## config.mk

```make
export PLATFORM = ihp-sg13g2
export DESIGN_NAME = timer_sched
export DESIGN_NICKNAME = d
export VERILOG_FILES = /design/src/rtl/timer_sched.sv
export SDC_FILE = /design/constraint.sdc
export NUM_CORES = 1
export LEC_CHECK = 0
export BUFFER_PORTS_ARGS = -buffer_cell sg13g2_buf_2
export CAP_MARGIN = 20
export CORE_MARGIN = 25
export CORE_UTILIZATION = 35
export DETAILED_ROUTE_END_ITERATION = 10
export PLACE_DENSITY = 0.7
export SYNTH_ARGS = -nofsm -noshare
export SYNTH_HDL_FRONTEND = slang
export SYNTH_SLANG_ARGS = --single-unit
```

## constraint.sdc

```tcl
create_clock -name Clk -period 3.73 [get_ports Clk]
set_clock_uncertainty 0.15 [all_clocks]
set_input_delay 0.746 -clock Clk [delete_from_list [all_inputs] [get_ports Clk]]
set_output_delay 0.746 -clock Clk [all_outputs]
set_load 0.02 [all_outputs]
```

## src/rtl/timer_sched.sv

```systemverilog
// timer_sched: round-robin sequencer sharing one hull timer among N_REQ requesters.
// Optional RUN-length limit is compiled in with `define TIMER_SCHED_TIMEOUT_EN.
module timer_sched #(
  parameter int unsigned N_REQ   = 4,
  parameter int unsigned BIT     = 32,
  parameter int unsigned ID_W    = 2,
  parameter int unsigned MAX_RUN = 1000
) (
  input  logic             Clk,
  input  logic             Clr,
  input  logic [N_REQ-1:0] req,
  input  logic [N_REQ-1:0] stop,
  input  logic [N_REQ-1:0] dir,
  output logic             tmr_enable,
  output logic             tmr_start,
  output logic             tmr_clr_n,
  output logic             tmr_dir,
  input  logic [BIT-1:0]   tmr_count,
  output logic [N_REQ-1:0] grant,
  output logic             busy,
  output logic             done,
  output logic [ID_W-1:0]  done_id,
  output logic [BIT-1:0]   result,
  output logic             timeout
);

  if (N_REQ < 2 || N_REQ > 8 || (2 ** ID_W) < N_REQ || MAX_RUN < 1) begin : g_param_check
    $error("timer_sched: illegal parameter combination");
  end

  typedef enum logic [2:0] {StIdle, StClear, StRun, StLatch, StCapt} state_e;

  state_e            state_q, state_d;
  logic [ID_W-1:0]   rr_q, rr_d;
  logic [ID_W-1:0]   owner_q, owner_d;
  logic [N_REQ-1:0]  grant_q, grant_d;
  logic              tmr_dir_q, tmr_dir_d;
  logic              tmr_enable_q, tmr_start_q, tmr_clr_n_q, busy_q;
  logic              done_q, done_d;
  logic [ID_W-1:0]   done_id_q, done_id_d;
  logic [BIT-1:0]    result_q, result_d;
  logic              pick_found;
  logic [ID_W-1:0]   pick_idx, pick_nxt, cand_idx;
  int unsigned       cand;
  logic              run_limit;

  // First requester at or after rr_q, wrapping around.
  always_comb begin
    pick_found = 1'b0;
    pick_idx   = '0;
    pick_nxt   = '0;
    cand       = 0;
    cand_idx   = '0;
    for (int unsigned j = 0; j < N_REQ; j++) begin
      cand     = (32'(rr_q) + j) % N_REQ;
      cand_idx = ID_W'(cand);
      if (!pick_found && req[cand_idx]) begin
        pick_found = 1'b1;
        pick_idx   = cand_idx;
        pick_nxt   = ID_W'((cand + 1) % N_REQ);
      end
    end
  end

`ifdef TIMER_SCHED_TIMEOUT_EN
  localparam int unsigned RunW = $clog2(MAX_RUN + 1);

  logic [RunW-1:0] run_cnt_q;
  logic            to_flag_q, timeout_q;

  // run_cnt_q holds (RUN cycle number - 1) while in RUN.
  assign run_limit = (state_q == StRun) && (run_cnt_q == RunW'(MAX_RUN - 1));

  always_ff @(posedge Clk or negedge Clr) begin
    if (!Clr) begin
      run_cnt_q <= '0;
      to_flag_q <= 1'b0;
      timeout_q <= 1'b0;
    end else begin
      run_cnt_q <= (state_q == StRun) ? run_cnt_q + 1'b1 : '0;
      if (run_limit && !stop[owner_q]) begin
        to_flag_q <= 1'b1;
      end else if (state_q == StIdle) begin
        to_flag_q <= 1'b0;
      end
      timeout_q <= (state_q == StCapt) && to_flag_q;
    end
  end

  assign timeout = timeout_q;
`else
  assign run_limit = 1'b0;
  assign timeout   = 1'b0;
`endif

  always_comb begin
    state_d   = state_q;
    rr_d      = rr_q;
    owner_d   = owner_q;
    grant_d   = grant_q;
    tmr_dir_d = tmr_dir_q;
    done_d    = 1'b0;
    done_id_d = done_id_q;
    result_d  = result_q;
    unique case (state_q)
      StIdle: begin
        if (pick_found) begin
          state_d           = StClear;
          rr_d              = pick_nxt;
          owner_d           = pick_idx;
          grant_d           = '0;
          grant_d[pick_idx] = 1'b1;
          tmr_dir_d         = dir[pick_idx];
        end
      end
      StClear: state_d = StRun;
      StRun: begin
        if (stop[owner_q] || run_limit) begin
          state_d = StLatch;
        end
      end
      StLatch: state_d = StCapt;
      StCapt: begin
        state_d   = StIdle;
        grant_d   = '0;
        done_d    = 1'b1;
        done_id_d = owner_q;
        result_d  = tmr_count;
      end
      default: state_d = StIdle;
    endcase
  end

  // Timer pins are registered from the next state so no decode glitches reach them.
  always_ff @(posedge Clk or negedge Clr) begin
    if (!Clr) begin
      state_q      <= StIdle;
      rr_q         <= '0;
      owner_q      <= '0;
      grant_q      <= '0;
      tmr_dir_q    <= 1'b1;
      tmr_enable_q <= 1'b0;
      tmr_start_q  <= 1'b0;
      tmr_clr_n_q  <= 1'b1;
      busy_q       <= 1'b0;
      done_q       <= 1'b0;
      done_id_q    <= '0;
      result_q     <= '0;
    end else begin
      state_q      <= state_d;
      rr_q         <= rr_d;
      owner_q      <= owner_d;
      grant_q      <= grant_d;
      tmr_dir_q    <= tmr_dir_d;
      tmr_enable_q <= (state_d == StRun);
      tmr_start_q  <= (state_d == StRun);
      tmr_clr_n_q  <= (state_d != StClear);
      busy_q       <= (state_d != StIdle);
      done_q       <= done_d;
      done_id_q    <= done_id_d;
      result_q     <= result_d;
    end
  end

  assign tmr_enable = tmr_enable_q;
  assign tmr_start  = tmr_start_q;
  assign tmr_clr_n  = tmr_clr_n_q;
  assign tmr_dir    = tmr_dir_q;
  assign grant      = grant_q;
  assign busy       = busy_q;
  assign done       = done_q;
  assign done_id    = done_id_q;
  assign result     = result_q;

endmodule

```

# Yosys cells after proc, flatten, opt, wreduce, memory -nomap -nowiden

Cells that the tools add are included.

Flip-flop bits (word level): 50
Bits in latches: 0
RAM bits: 0
ROM bits: 0
Input port bits: 46
Output and inout bits: 45
Word-level logic and storage cells: 75
Memories: 0

Add/subtract/negate cells: 6
Multiply operators: 0
Div/mod/pow operators: 0
Order comparisons: 7
Eq/ne operators: 7
Shifts and indexed selects: 0
Muxes and demuxes: 32
Bitwise operators: 0
Reductions and logical operators: 12

Operator list:

| kind                                                                                 | count |
|---|---|
| 2-bit by 3-bit less-than comparator with 1-bit output (second input constant)        | 6 |
| 2-bit 2-to-1 mux                                                                     | 8 |
| 1-bit binary-select mux with 2-bit select                                            | 6 |
| 1-bit 2-to-1 mux                                                                     | 12 |
| 3-bit one-hot mux with 4 select lines                                                | 1 |
| 3-bit by 2-bit == test with 1-bit output (second input constant)                     | 3 |
| 2-bit by 1-bit adder with 2-bit output (second input constant)                       | 4 |
| 4-bit one-hot mux with 2 select lines                                                | 1 |
| 3-bit 2-to-1 mux                                                                     | 2 |
| 2-bit adder (second input constant)                                                  | 2 |
| 1-bit logical AND                                                                    | 4 |
| 4-bit 2-to-1 mux                                                                     | 1 |
| 2-bit AND reduction                                                                  | 2 |
| 3-bit by 1-bit == test with 1-bit output (second input constant)                     | 1 |
| 3-bit == test (second input constant)                                                | 1 |
| 1-bit logical NOT                                                                    | 3 |
| 3-bit logical NOT                                                                    | 1 |
| 3-bit by 1-bit != test with 1-bit output (second input constant)                     | 1 |
| 3-bit nonzero test                                                                   | 1 |
| 1-bit demux with 2-bit select                                                        | 1 |
| 2-bit by 1-bit greater-or-equal comparator with 1-bit output (second input constant) | 1 |
| 2-bit != test (second input constant)                                                | 1 |
| 2-bit nonzero test                                                                   | 1 |

# Depth between registers and ports, before layout

Gate-level depths: netlist of the first run.

Word-level depth: 18
Mapped depth: 8

# Worst setup path after synthesis of the first run

No wires, ideal clock.

Path kind: input-to-reg
Start: input req[0]
End: register tmr_dir_q, in the netlist tmr_dir
Setup time: 0.121 ns
Arrival: 1.555 ns
Setup slack: 1.904 ns
Cell stages on the path: 8
Cell sequence: buf_8 nor4_2 or3_1 buf_8 a21oi_2 nand3b_1 a21oi_1 or3_1

Cells in the longest elaborated chain, start to end: 14
Elaborated cells between the ends (all ways): 25
Those cells by class: mux: 18; reduce/logical: 7

RTL lines:

| item                                      | line | source |
|---|---|---|
| from (decl)                               | 11   | `input logic [N_REQ-1:0] req,` |
| 1-bit binary-select mux with 2-bit select | 57   | `if (!pick_found && req[cand_idx]) begin` |
| 1-bit 2-to-1 mux (not written as such)    | 57   |  |
| 1-bit 2-to-1 mux                          | 57   |  |
| 1-bit logical NOT                         | 57   |  |
| 1-bit logical AND                         | 57   |  |
| 1-bit 2-to-1 mux                          | 57   |  |
| 1-bit logical NOT                         | 57   |  |
| 1-bit logical AND                         | 57   |  |
| 1-bit 2-to-1 mux                          | 57   |  |
| 1-bit logical NOT                         | 57   |  |
| 1-bit logical AND                         | 57   |  |
| 2-bit 2-to-1 mux                          | 57   |  |
| 1-bit binary-select mux with 2-bit select | 113  | `tmr_dir_d = dir[pick_idx];` |
| 1-bit 2-to-1 mux (not written as such)    | 113  |  |
| to (signal assigned)                      | 154  | `tmr_dir_q <= tmr_dir_d;` |
| to (decl)                                 | 37   | `logic tmr_dir_q, tmr_dir_d;` |

Parallel ways exist; a longest one is shown, timed or not. The select of a mux whose other input is x is not followed.
A chain may end at the register's enable or synchronous reset.

# Worst setup path in the final report of the first run

Start: input req[3]
End: register tmr_dir_q, in the netlist tmr_dir

Same word-level chain as after synthesis.

==> metrics.txt, run 1 <==
Worst path slowest cell=nor4_2; Least-Margin Pin Slew=approximately 0.29 ns; initial antenna violation count=0; # Taps=0; syn_nets=roughly 230; Finish-stage setup viols=0; Design Area, Final=around 0.0051 mm2; largest stage delay on the critical path=~0.25 ns; Worst-path clk slew=~0.05 ns; worst reg2reg path startpoint=state_q[1]; final worst-path cycle share=0.493; Starting DRT DRC Count=47; total number of yosys warnings=1; Distinct cells, synth=30; post-DP HPWL=7.11 mm; WL Metal4=~2 um; Crit path max-delay family=simple AND/OR/NAND/NOR gates; GPL Wtd Cong=0.561; leakage=425 nW; total power=~0.0021 W; Die H=159 um; Die X=159 um; post-layout min period=roughly 1.8 ns; placed cell area=roughly 0.0049 mm2; RSZ-0062 raised after global routing=no; Worst EP required=roughly 3.7 ns; Crit path arrival time=~1.8 ns; Avg WL per Cell=between 20 and 30 um; startpoint types=input port; via count=1668; CTS HTree Levels=3; first-pass GRT wire length=between 10 and 15 mm; final worst slack=1.89 ns; area leader, netlist=dfrbpq_1; die area=roughly 0.025 mm2; Avg Cell Area, Syn=between 20 and 25 um2; Max VDD drop=0.00482 V; WP buf/inv=2; critical path fanouts, max=8; # diodes=0; worst-skew pair later-pin latency=0.23 ns; status=complete, no violations; Gate power share=0.343; # nets final=336; Fill cells=between 600 and 700; NetSw=between 0.0005 and 0.0006 W; CTS buffer count=9; Setup crit end kind=flip-flop; crit path launch=req[3]; Initial Utilization=0.362; Int Pwr=roughly 0.0015 W; CTS resizes=0; Antenna Nets Post-Route=0; GR Util All Layers=0.0472; Mapped Area=roughly 0.0041 mm2; area delta synth->final=22.6%; Final Hold Viols=0; setup_tns=0 ns; worst hold-check path type=flip-flop to flip-flop; Bufs on Longest Clock Path=2; fraction of layout cells with a size suffix above 1=0.361; Crit Path Category=input port to flip-flop; Max Cap Viol=0; share of the synthesized area in the top cell type=0.591; switching fraction of total power=0.279; port bufs=between 80 and 90; max-fanout violation count=0; routed wire length=roughly 8.7 mm; Cells after Synth=~190; # clock sinks=50; Seq/Total Area, Yosys=0.591; clock share of power=0.100; Core ar.=roughly 0.011 mm2; flip-flop and latch area=between 0.002 and 0.0025 mm2; drt first pass iters=3; CTS tree=done; post-CTS setup buffer count=0; DR vias/cell=~5.7; max_slew headroom=0.882; Remaining DRCs=0; Core Util, Final=0.444; vias in the first global route=around 1900; number of synthesized register bits=50; DR WL Metal3=between 4 and 5 mm; synth top area cells=dfrbpq_1, mux2_1, o21ai_1; CTS root buf=buf_4; max-slew violations=0; grt total ovfl=0; Fmax=approximately 540 MHz; hold path startpoint=grant[0]; Rows=28; Flop pwr share=0.557; pre-CTS WS=about 1.6 ns; critical path, cell by cell=buf_2 -> buf_1 -> nor2b_1 -> and3_1 -> nor4_2 -> nand4_1 -> o21ai_1 -> or3_1; IO Pins=91; Post-CTS Hold Buffers=0; wl on Metal2=between 4 and 5 mm; largest net degree at the start of global routing=9; pwr dens=417 mW/mm2; multi-input combinational cell area=around 0.0015 mm2
[per-layer routing]
metal   share of wire  vias to the layer above  global-route usage
Metal4        0.00023                        0                   0
Metal1              -                      892                   -
Metal5              0                        -                   0
Metal2           0.46                      774              0.0979
Metal3           0.54                        2              0.0910
[worst paths after layout]
kind	depth (start not counted)	slack [ns]	to
min in group asynchronous	1	0.61	result[29]
worst max-delay path	8	1.89	tmr_dir
max in group asynchronous	4	2.14	grant[0]
worst max register to register	5	2.20	result[21]
worst min-delay path	2	0.16	grant[0]
worst min register to register	2	0.16	grant[0]
[cell type report]
class | count | area share
Clock buffer | 9 | 0.0257
Clock inverter | 6 | 0.00643
Inverter | 8 | 0.00965
Multi-Input combinational cell | 115 | 0.292
Sequential cell | 50 | 0.482
Tie cell | 1 | 0.00143
Timing Repair Buffer | 105 | 0.182
[cells in the final DEF (no fill, tap or decap), types with 2 or more instances in the layout]
cell type,synthesis,final
dfrbpq_1,50,50
nand2_1,10,10
or3_1,3,3
nor4_2,2,2
o21ai_1,12,12
nand3b_1,4,4
a21oi_2,4,4
a21oi_1,4,4
nor2_1,9,9
buf_1,5,16
buf_4,0,9
nand2b_1,5,5
mux2_1,37,37
inv_1,7,13
nor4_1,2,2
and2_1,5,5
buf_2,5,89
nor2b_1,5,5
a22oi_1,4,4
[worst reg2reg max path: cells and delay by family (launching register included)]
| family | cells | stage delay [ns] |
|---|---|---|
| buffers and inverters | 2 | 0.43 |
| AND/OR/NAND/NOR | 2 | 0.41 |
| flip-flops | 1 | 0.23 |
| multiplexers | 1 | 0.19 |
[power groups by stage]
stage	clock network (W)	logic, W	registers [W]
after floorplan	0	0.000369	0.00129
after global placement	0	0.000730	0.00118
after detailed placement	0	0.000731	0.00119
after CTS	0.000219	0.000740	0.00118
after global routing	0.000240	0.000790	0.00120
final	0.000212	0.000727	0.00118
[Yosys cell counts]
| cell | number |
|---|---|
| nand3b_1 | 4 |
| dfrbpq_1 | 50 |
| nor2b_1 | 5 |
| and2_1 | 5 |
| nand4_1 | 1 |
| a22oi_1 | 4 |
| nor3_2 | 1 |
| a21o_1 | 1 |
| nand2_1 | 10 |
| a21oi_1 | 4 |
| tielo | 1 |
| and3_1 | 1 |
| mux4_1 | 1 |
| inv_1 | 7 |
| nand2b_1 | 5 |
| nor3_1 | 1 |
| nor4_2 | 2 |
| nor4_1 | 2 |
| mux2_1 | 37 |
| or2_1 | 1 |
| nor2_1 | 9 |
| buf_2 | 5 |
| buf_8 | 3 |
| buf_1 | 5 |
| inv_4 | 1 |
| a21oi_2 | 4 |
| xnor2_1 | 1 |
| o21ai_1 | 12 |
| or3_1 | 3 |
| a221oi_1 | 1 |
[registers in the layout, summed over array words and instances (netlist names)]
name and count:
tmr_start 1, done 1, rr_q 2, owner_q 2
grant 4, done_id 2, state_q 3, result 32
tmr_clr_n 1, busy 1, tmr_dir 1
[metrics by stage]
step | std cells | hold slack (ns)
final | 294 | 0.158
after global routing | 294 | 0.183
after CTS | 294 | 0.162
after detailed placement | 279 | 0.147
after global placement | 279 | 0.145
after floorplan | 187 | 0.135
[cell families (layout without fill, tap and decap cells)]
| kind of cell | Yosys count | after routing | synth area share |
|---|---|---|---|
| flops | 50 | 50 | 0.591 |
| simple gates | 50 | 50 | 0.117 |
| mux | 38 | 38 | 0.171 |
| compound gates | 26 | 26 | 0.0661 |
| buf+inv | 21 | 128 | 0.0486 |
| other cells | 1 | 1 | 0.00175 |
| xor+xnor | 1 | 1 | 0.00350 |
Note: power is estimated with default switching activity, not from simulation.
==> run 2, diff against run 1 <==
clock period = 1.9 ns   (was 3.73 ns; I/O delays follow)
==> run 2 against run 1 <==
Against the previous run: total power is 97% higher; flip-flop and latch count unchanged; global-route usage is 0.058 points lower; core utilization increased by 0.41 points; routed wire length shrank 0.34%; critical endpoint unchanged; highest routed layer unchanged.
==> metrics.txt, run 2 (synthesis gave the netlist of run 1 again) <==
fraction of layout cells with a size suffix above 1=0.360 (-0.000544); placed cell area=0.00496 mm2 (+0.96%); Crit Path Category=flip-flop to flip-flop; vias in the first global route=1925 (+2.3%); Least-Margin Pin Slew=0.261 ns (-0.0341 ns); Starting DRT DRC Count=89 (+89%); Hold Path End=grant[0]; grt total ovfl=0 (unchanged); CTS HTree Levels=3 (unchanged); # clock sinks=50 (unchanged); Bufs on Longest Clock Path=2 (unchanged); max_slew headroom=0.896 (+0.0136); most common cell after layout, fill and taps aside=buf_2; max reg flops=32 (unchanged); Worst path slowest cell=nor4_2; Rows=28 (unchanged); IO Pins=91 (unchanged); startpoint types=flip-flop; Setup crit end kind=flip-flop; reg2reg path depth=6 (+1); most frequent cells in the layout=buf_2, dfrbpq_1, mux2_1, buf_1, inv_1; pwr dens=812 mW/mm2 (+95%); pre-CTS WS=0.235 ns (-1.41 ns); CTS resizes=0 (unchanged); die area=0.0252 mm2 (unchanged); Fmax=687 MHz; Post-CTS Hold Buffers=0 (unchanged); CTS tree=done; CTS root buf=buf_4; FF-to-FF End=tmr_dir; port bufs=89 (unchanged); post-DP HPWL=7.22 mm (+1.6%); largest net degree at the start of global routing=9 (unchanged); Hold WS=0.150 ns (-0.00852 ns); final worst slack=0.444 ns (-1.45 ns); max-fanout violation count=0 (unchanged); critical path, cell by cell=buf_1 -> a21oi_2 -> nor4_2 -> nand4_1 -> o21ai_1 -> or3_1; Remaining DRCs=0 (unchanged); Initial Utilization=0.362 (unchanged); hold path startpoint=grant[0]; Crit path arrival time=1.42 ns (-0.39 ns); RSZ-0062 raised after global routing=no; Die X=159 um (unchanged); # diodes=0 (unchanged); worst hold-check path type=flip-flop to flip-flop; setup_tns=0 ns (unchanged); drt first pass iters=4 (+1); Max Cap Viol=0 (unchanged); Max VDD drop=0.0139 V (+190%); Worst EP required=1.87 ns (-1.83 ns); Design Area, Final=0.00512 mm2 (+0.93%); routed wire length=8.70 mm (-0.34%); reg2reg setup slack=0.44 ns (-1.76 ns); CTS buffer count=9 (unchanged); worst-skew pair later-pin latency=0.23 ns (about the same); GR Util All Layers=0.0466 (-0.000577); post-CTS setup buffer count=0 (unchanged); final std cells w/o fill=300 (+2.0%); GPL Wtd Cong=0.558 (-0.55%); hold depth=2 (unchanged); Worst-path clk slew=0.05 ns (about the same); Finish-stage setup viols=0 (unchanged); Antenna Nets Post-Route=0 (unchanged); status=complete, no violations; final worst-path cycle share=0.766; Die H=159 um (unchanged); via count=1712 (+2.6%); Fill cells=680 (-0.87%); # nets final=342 (+1.8%); leakage=423 nW (-0.46%); largest stage delay on the critical path=0.27 ns (+0.02 ns); # Taps=0 (unchanged); placed cells=285 (+2.2%); DR vias/cell=5.71 (+0.59%); Final Hold Viols=0 (unchanged); critical path fanouts, max=6 (-2); area delta synth->final=23.7%; worst reg2reg path startpoint=rr_q[1]; post-layout min period=around 1.5 ns; Core ar.=0.0114 mm2 (unchanged); first-pass GRT wire length=13.1 mm (-0.11%); max-slew violations=0 (unchanged); initial antenna violation count=0 (unchanged); Avg WL per Cell=29.0 um (-2.3%)
==> run 2: cell types whose count changed in the layout (fill, tap and decap cells not counted), sizes merged <==
cell and delta:
buf +6
==> run 2: worst max-delay path, delay by kind of cell (launching register included) <==
kind | cells | cell delay, ns
simple gates | 3 | 0.56
buf+inv | 1 | 0.17
compound gates | 2 | 0.22
flops | 1 | 0.24
==> run 2: cell type report <==
cell class	instances	area, um2	share of cell area
flip-flops and latches	50	2450	0.478
clock inverters	6	32.7	0.00637
tie cells	1	7.26	0.00142
multi-input cells	115	1480	0.290
clock buffers	9	131	0.0255
inverters	8	49.0	0.00956
repair buffers	111	971	0.189
==> run 2: worst max-delay path by stage <==
stage / startpoint / end / slack [ns]
2_1_floorplan: req[0] / tmr_dir / 0.44
3_3_place_gp: req[3] / tmr_dir / 0.29
3_5_place_dp: req[3] / tmr_dir / 0.24
4_1_cts: rr_q[1] / tmr_dir / 0.44
5_1_grt: rr_q[1] / tmr_dir / 0.34
6_report: rr_q[1] / tmr_dir / 0.44
==> run 2: where the power goes <==
group	internal [W]	switching, W
Sequential	0.00213	0.000180
Clock	0.000184	0.000225
Combinational	0.000696	0.000748
==> run 2: routing by layer <==
layer / up-vias / wire, um / global-route usage / part of all wire
Metal1: 907 / - / - / -
Metal3: 18 / 4650 / 0.0880 / 0.53
Metal5: - / 0 / 0 / 0
Metal4: 0 / 82 / 0 / 0.0094
Metal2: 787 / 3970 / 0.0992 / 0.46
==> run 2: through the flow <==
step | utilization | power [W]
2_1_floorplan | - | 0.00325
3_3_place_gp | 0.434 | 0.00377
3_5_place_dp | 0.434 | 0.00379
4_1_cts | 0.448 | 0.00421
5_1_grt | 0.448 | 0.00439
6_report | 0.448 | 0.00416
